### config.mk
export PLATFORM = ihp-sg13g2
export DESIGN_NAME = decode_pipe
export DESIGN_NICKNAME = d
export VERILOG_FILES = /design/src/rtl/decode_pipe.sv
export SDC_FILE = /design/constraint.sdc
export NUM_CORES = 1
export LEC_CHECK = 0
export BUFFER_PORTS_ARGS = -buffer_cell sg13g2_buf_2
export CORE_MARGIN = 20
export CORE_UTILIZATION = 40
export CTS_CLUSTER_SIZE = 8
export DETAILED_ROUTE_END_ITERATION = 6
export PLACE_DENSITY = 0.76
export SYNTH_ARGS = -nofsm -noshare
export SYNTH_HDL_FRONTEND = slang
export SYNTH_SLANG_ARGS = --single-unit
### constraint.sdc
create_clock -name clk -period 0.9 [get_ports clk]
set_input_delay 0.18 -clock clk [delete_from_list [all_inputs] [get_ports clk]]
set_output_delay 0.18 -clock clk [all_outputs]
set_load 0.01 [all_outputs]
### src/rtl/decode_pipe.sv
// Handshaked instruction decode stage: one-cycle field decode into registered outputs,
// with an optional 2-entry skid buffer that keeps in_ready off the combinational path.
module decode_pipe #(
  parameter int INST_W  = 16,
  parameter bit SKID_EN = 1'b1
) (
  input  logic              clk,
  input  logic              rst_async,
  input  logic              flush,
  input  logic              in_valid,
  output logic              in_ready,
  input  logic [INST_W-1:0] in_inst,
  output logic              out_valid,
  input  logic              out_ready,
  output logic [INST_W-9:0] out_imm,
  output logic [1:0]        out_type,
  output logic [2:0]        out_subtype,
  output logic [2:0]        out_wr_addr,
  output logic [2:0]        out_rx_addr,
  output logic [2:0]        out_alu_op,
  output logic              out_alu_imm,
  output logic [1:0]        out_special,
  output logic              out_illegal
);
  localparam int IMM_W = INST_W - 8;

  typedef struct packed {
    logic [IMM_W-1:0] imm;
    logic [1:0]       typ;
    logic [2:0]       subtype;
    logic [2:0]       wr_addr;
    logic [2:0]       rx_addr;
    logic [2:0]       alu_op;
    logic             alu_imm;
    logic [1:0]       special;
    logic             illegal;
  } dec_t;

  typedef enum logic [1:0] {EMPTY, ONE, TWO} state_t;

  dec_t       dec, main_q, skid_q;
  state_t     state, state_n;
  logic [1:0] typ;
  logic [2:0] sub, rx;
  logic       accept, drain, load_in, load_skid, shift;

  assign typ = in_inst[1:0];
  assign sub = in_inst[4:2];
  assign rx  = in_inst[7:5];

  always_comb begin
    dec         = '0;
    dec.imm     = in_inst[INST_W-1:8];
    dec.typ     = typ;
    dec.subtype = sub;
    dec.alu_op  = sub;
    dec.alu_imm = (typ == 2'b11);
    if (typ == 2'b10 || (typ == 2'b01 && sub == 3'b000)) dec.wr_addr = rx;
    if ((typ == 2'b01 && sub != 3'b000) || typ == 2'b10)  dec.rx_addr = rx;
    if (typ == 2'b00 && sub == 3'b111) begin
      case (rx)
        3'b000:  dec.special = 2'b01;
        3'b001:  dec.special = 2'b10;
        3'b111:  dec.special = 2'b11;
        default: begin
          dec.special = 2'b01;
          dec.illegal = 1'b1;
        end
      endcase
    end
  end

  // flush masks both handshakes so nothing moves in the flush cycle
  assign out_valid = (state != EMPTY);
  assign accept    = in_valid & in_ready & ~flush;
  assign drain     = out_valid & out_ready & ~flush;

  always_ff @(posedge clk or negedge rst_async) begin
    if (!rst_async) state <= EMPTY;
    else            state <= state_n;
  end

  always_comb begin
    state_n   = state;
    load_in   = 1'b0;
    load_skid = 1'b0;
    shift     = 1'b0;
    if (flush) begin
      state_n = EMPTY;
    end else begin
      case (state)
        EMPTY: if (accept) begin
          state_n = ONE;
          load_in = 1'b1;
        end
        ONE: begin
          case ({accept, drain})
            2'b10: begin
              state_n   = TWO;
              load_skid = 1'b1;
            end
            2'b01: state_n = EMPTY;
            2'b11: load_in = 1'b1;
            default: ;
          endcase
        end
        TWO: if (drain) begin
          state_n = ONE;
          shift   = 1'b1;
        end
        default: state_n = EMPTY;
      endcase
    end
  end

  always_ff @(posedge clk or negedge rst_async) begin
    if (!rst_async) begin
      main_q <= '0;
      skid_q <= '0;
    end else begin
      if (load_in)    main_q <= dec;
      else if (shift) main_q <= skid_q;
      if (load_skid)  skid_q <= dec;
    end
  end

  generate
    if (SKID_EN) begin : gen_skid
      logic rdy_q;
      always_ff @(posedge clk or negedge rst_async) begin
        if (!rst_async) rdy_q <= 1'b0;
        else            rdy_q <= (state_n != TWO);
      end
      assign in_ready = rdy_q;
    end else begin : gen_flat
      // live holds in_ready low through reset and for the release cycle
      logic live;
      always_ff @(posedge clk or negedge rst_async) begin
        if (!rst_async) live <= 1'b0;
        else            live <= 1'b1;
      end
      assign in_ready = live & (~out_valid | out_ready);
    end
  endgenerate

  assign out_imm     = main_q.imm;
  assign out_type    = main_q.typ;
  assign out_subtype = main_q.subtype;
  assign out_wr_addr = main_q.wr_addr;
  assign out_rx_addr = main_q.rx_addr;
  assign out_alu_op  = main_q.alu_op;
  assign out_alu_imm = main_q.alu_imm;
  assign out_special = main_q.special;
  assign out_illegal = main_q.illegal;
endmodule
==> results.toml, run 1 <==
[timing]
rsz0062_at_grt = "yes"
max-slew-margin-rel_pct = 93.39
drv_fanout = 0
finalCritPeriodShare_pct = 116.7
layout_setup_ws_ps = -150.4
setup_viol = 46
fmax_mhz = 952.0
hold_violations = 0
skew_ps = 9.136
fin_crit_ps = 1050
worst_pin_slew_ps = 165.7
slew_viol_final = 0

[final_layout]
multi_input_area_sq_um = 1638
fillers = 533
fin_nets = 337
regArea_sq_um = 2406
fin_cells = 321
drive_above_1_share_pct = 32.71
area_growth_pct = 30.39
antenna_cells = 0

[run_status]
violations = "setup timing"
status = "complete, but fails checks"

[logic_synthesis]
yosys.area.top_type = "dfrbpq_1"
synthXorXnorAreaFrac_pct = 0.3415
synth.area.mux_share_pct = 18.35
synth_compound_area_share_pct = 6.779
synth_common_cells = "dfrbpq_1 (49), mux2_1 (43), o21ai_1 (20), nand2_1 (17), nand3_1 (13)"
seq_area_frac_synth_pct = 56.47
synth_warnings = 1
synth.avg_cell_area_sq_um = 20.54
synthTopCellsByArea = "dfrbpq_1 (56%), mux2_1 (18%), o21ai_1 (4.3%)"
ys_ff_latch = 49
synth_top_cell_area_share_pct = 56.47
netlist_instances = 207
synth_comb_area_leader = "multiplexers"
syn-num-nets = 228
synth-main-ff-cell = "dfrbpq_1"
synth_area_sq_um = 4251
synthDistinctLibCells = 26
yosys.area_share.simple_pct = 12.16
synth_most_common_cell = "dfrbpq_1"

[floorplan]
core.rowCount = 26
placeableCoreArea_sq_um = 10100
die_w_um = 143.1
io_pins = 49
start_util_pct = 42.11
dieHeight_um = 143.1
well_tap_count = 0
dieArea_sq_um = 20470

[critical_path]
path_cells = "nor2b_2 > buf_2 > nand4_1 > buf_4 > buf_8 > mux2_1"
crit_family = "buffers and inverters"
critPathKind = "reg -> reg"
cp-end-kind = "flop"
arrival_ps = 1160
cp_max_fo = 7
slowest_delay_ps = 210
crit_path_start_kind = "flop"
path_buf_inv = 3
crit_path_top_delay_cell = "dfrbpq_2"
critPathRequiredTime_ps = 1010

[detailed_routing]
wl_um = 8567
vias = 1856
routedWlPerCell_um = 26.69
viasPerCell = 5.782
dr.pass1.iters = 4
drc = 0
ant_nets = 0
first_iter_violations = 86

[clocking]
cts_buffers = 9
cts_root_buf = "buf_4"
clkTransAtPathRegs_ps = 50
holdBufCountCts = 0
numClockSinks = 49
cts_tree = "done"
clk_latency_ps = 240
cts_buffer_depth = 2
htree_num_levels = 3

[place]
routabilityCongestion = 0.4895
hpwl_um = 6381
port_buffers = 48
dp.cells = 294

[job]
maxCapViolCount = 0

[grt]
grt_use_total_pct = 6.002
grt_max_degree = 9
grt_pass1_wl_um = 13220
grt.overflow.total = 0
grt_pass1_vias = 1916
antenna_found_initial = 0

[power_and_ir_drop]
powerDensity_nw_per_um2 = 1069
vdd_drop_max_uv = 7965
power_leakage_nw = 327.2
power_mw = 5.928

[hold_path]
hp-class = "in -> reg"
[state kept, by name (all words and copies together) (netlist names)]
name / count
out_special: 2
state: 2
out_rx_addr: 3
out_wr_addr: 3
out_imm: 8
out_illegal: 1
in_ready: 1
out_alu_imm: 1
out_subtype: 3
skid_q: 23
out_type: 2
[metrics by stage]
| stage | TNS (ps) | utilization (%) | worst slack, ps | area (sq um) | hold slack (ps) |
|---|---|---|---|---|---|
| 3_5_place_dp | -6811 | 50.36 | -221.1 | 5084 | 279.9 |
| 3_3_place_gp | -5255 | 50.36 | -143.3 | 5084 | 277.3 |
| 6_report | -5066 | 54.91 | -150.4 | 5543 | 144.8 |
| 5_1_grt | -7382 | 54.91 | -196.2 | 5543 | 116.4 |
| 4_1_cts | -4464 | 54.30 | -139.0 | 5481 | 134.8 |
| 2_1_floorplan | -1262 | - | -99.34 | 4277 | 235.9 |
[report_power, final]
group	total, mW	internal (mW)	switching, mW
clock network	0.891	0.392	0.498
logic	1.15	0.683	0.470
registers	3.88	3.68	0.201
[cell type report]
cell class                      instances  area share [%]
Clock inverter                          7          0.6874
Inverter                               12           1.440
Sequential cell                        49           43.40
Clock buffer                            9           2.357
Multi-Input combinational cell        130           29.56
Timing Repair Buffer                  114           22.55
[kinds of logic after synthesis]
group | count (synthesis)
simple gates | 56
buf+inv | 28
flops | 49
compound gates | 30
mux | 43
xor+xnor | 1
[cell usage in the layout, fill, tap and decap left out, types with 3 or more instances in the layout]
cell type	n
nand3_1	13
inv_1	17
nand2_2	8
nand4_1	4
o21ai_1	20
dfrbpq_1	46
mux2_1	43
nand2_1	11
buf_2	58
buf_4	13
dfrbpq_2	3
buf_1	37
buf_8	13
a22oi_1	9
nand2b_1	3
[what timing repair did]
item | 4_1_cts | 5_1_grt
setup buffers | 11 | 5
pin swaps | 15 | 6
gates resized for setup | 25 | 9
setup endpoints to repair | 47 | 51
endpoints found under the hold margin | 0 | 0
[worst paths after layout]
kind                             startpoint        endpoint  slack [ps]  depth (start not counted)
worst max register to register     state[0]      skid_q[18]        -150                          6
worst min-delay path            in_inst[11]      skid_q[21]         140                          2
worst max-delay path               state[0]      skid_q[18]        -150                          6
worst min register to register    skid_q[0]       skid_q[0]         300                          2
min in group asynchronous         rst_async  out_subtype[1]         300                          2
max in group asynchronous         rst_async       skid_q[0]         450                          3
[metal layers]
layer | wire, um | part of all wire [%] | GRT usage (%) | vias to the layer above
Metal5 | 0 | 0 | 0 | -
Metal2 | 4797 | 56 | 16.44 | 816
Metal4 | 303 | 3.5 | 0.3705 | 0
Metal1 | - | - | - | 988
Metal3 | 3466 | 40 | 8.260 | 52
Power figures use the tool's default switching activity.
==> inputs of run 2 (changes only) <==
--- a/config.mk
+++ b/config.mk
@@ -6,6 +6,7 @@
 export NUM_CORES = 1
 export LEC_CHECK = 0
 export BUFFER_PORTS_ARGS = -buffer_cell sg13g2_buf_2
+export CORE_ASPECT_RATIO = 0.8
 export CORE_MARGIN = 20
 export CORE_UTILIZATION = 40
 export CTS_CLUSTER_SIZE = 8
==> results.toml, run 2 (synthesis results as in run 1) <==
[detailed_routing]
drc = 0
dr.pass1.iters = 4
first_iter_violations = 110
wl_um = 8475
viasPerCell = 5.811
routedWlPerCell_um = 26.74
ant_nets = 0
vias = 1842

[timing]
fmax_mhz = 918.0
fin_crit_ps = 1089
slew_viol_final = 0
fin_hold_ws_ps = 148.4
hold_violations = 0
skew_ps = 9.451
layout_setup_ws_ps = -189.3
max-slew-margin-rel_pct = 91.07
worst_pin_slew_ps = 223.8
finalCritPeriodShare_pct = 121.0
setup_viol = 47
rsz0062_at_grt = "yes"
drv_fanout = 0

[grt]
antenna_found_initial = 0
grt_pass1_vias = 1940
grt.overflow.total = 0
grt_use_total_pct = 5.629
grt_max_degree = 9
grt_pass1_wl_um = 12660

[clocking]
clk_latency_ps = 240
cts_buffers = 9
htree_num_levels = 3
cts_tree = "done"
cts_buffer_depth = 2
numClockSinks = 49
clkTransAtPathRegs_ps = 50
cts_root_buf = "buf_4"

[final_layout]
layout_commonest_cell = "buf_2"
multi_input_area_sq_um = 1613
largest_register = "skid_q"
regArea_sq_um = 2404
final_util_pct = 55.79
design_area_sq_um = 5565
largest_reg_flops = 23
drive_above_1_share_pct = 30.60
fillers = 545
layout_common_cells = "buf_2 (57), dfrbpq_1 (47), mux2_1 (43)"
area_growth_pct = 30.90
antenna_cells = 0
fin_nets = 333
fin_cells = 317

[hold_path]
min_path_cells = 2
hp-class = "in -> reg"

[place]
routabilityCongestion = 0.4901
hpwl_um = 6577
dp.cells = 293
postPlaceCellArea_sq_um = 5098
port_buffers = 48

[floorplan]
well_tap_count = 0
core.rowCount = 23
placeableCoreArea_sq_um = 9974
die_w_um = 155.3
start_util_pct = 42.62
dieArea_sq_um = 20530
dieHeight_um = 132.2
io_pins = 49

[critical_path]
regToRegEndpoint = "out_imm[7]"
crit_path_start_kind = "flop"
path_cells = "nor2b_2 > buf_1 > nor4_2 > buf_8 > buf_8 > mux2_1 > mux2_1"
crit_path_top_delay_cell = "dfrbpq_2"
slowest_delay_ps = 200
worstSetupPathDepth = 7
cp-end-kind = "flop"
crit_family = "multiplexers"
endpoint = "out_imm[7]"
reg2reg_slack_ps = -190
startpoint = "state[0]"
critPathRequiredTime_ps = 1020
critPathKind = "reg -> reg"
cp_max_fo = 5
rr_worst_depth = 7
reg2reg_from = "state[0]"
arrival_ps = 1210
path_buf_inv = 3

[run_status]
violations = "setup timing"
status = "complete, but fails checks"

[power_and_ir_drop]
powerDensity_nw_per_um2 = 1071
power_leakage_nw = 315.1
vdd_drop_max_uv = 11080

[job]
maxCapViolCount = 0
==> run 2: how the worst min path moves through the flow <==
| stage | startpoint | slack, ps | end |
|---|---|---|---|
| floorplan | flush | 240 | state[0] |
| global placement | skid_q[11] | 280 | skid_q[11] |
| detailed placement | skid_q[11] | 280 | skid_q[11] |
| CTS | in_inst[14] | 130 | skid_q[24] |
| global route | in_inst[14] | 110 | skid_q[24] |
| finish | in_inst[14] | 150 | skid_q[24] |
==> run 2: power by group <==
group          internal [mW]  switching [mW]
clock                  0.392           0.495
sequential              3.68           0.205
combinational          0.703           0.484
==> run 2: metrics by stage <==
stage / setup slack [ps] / setup TNS (ps) / total power, mW
after floorplan: -99.34 / -1262 / 4.484
after global placement: -163.2 / -5318 / 5.017
after detailed placement: -199.3 / -6312 / 5.065
after CTS: -153.1 / -5384 / 5.980
after global routing: -220.9 / -8877 / 6.196
final: -189.3 / -6704 / 5.962
==> run 2: final cells by class <==
class / instances / area share [%]
flip-flops and latches: 49 / 43.20
clock inverters: 7 / 0.6847
clock buffers: 9 / 2.348
repair buffers: 110 / 23.61
inverters: 12 / 1.174
multi-input cells: 130 / 28.99
==> run 2: timing repair <==
| item | in CTS | in global routing |
|---|---|---|
| hold buffers | 0 | 0 |
| setup endpoints to repair | 47 | 48 |
| pin swaps | 18 | 9 |
| resized for setup | 15 | 12 |
| setup buffers | 6 | 3 |
==> run 2: routing by layer <==
| metal | track usage [%] | vias up | routed length [um] |
|---|---|---|---|
| Metal1 | - | 983 | - |
| Metal2 | 14.54 | 839 | 4781 |
| Metal3 | 8.665 | 20 | 3567 |
| Metal4 | 0 | 0 | 126 |
| Metal5 | 0 | - | 0 |
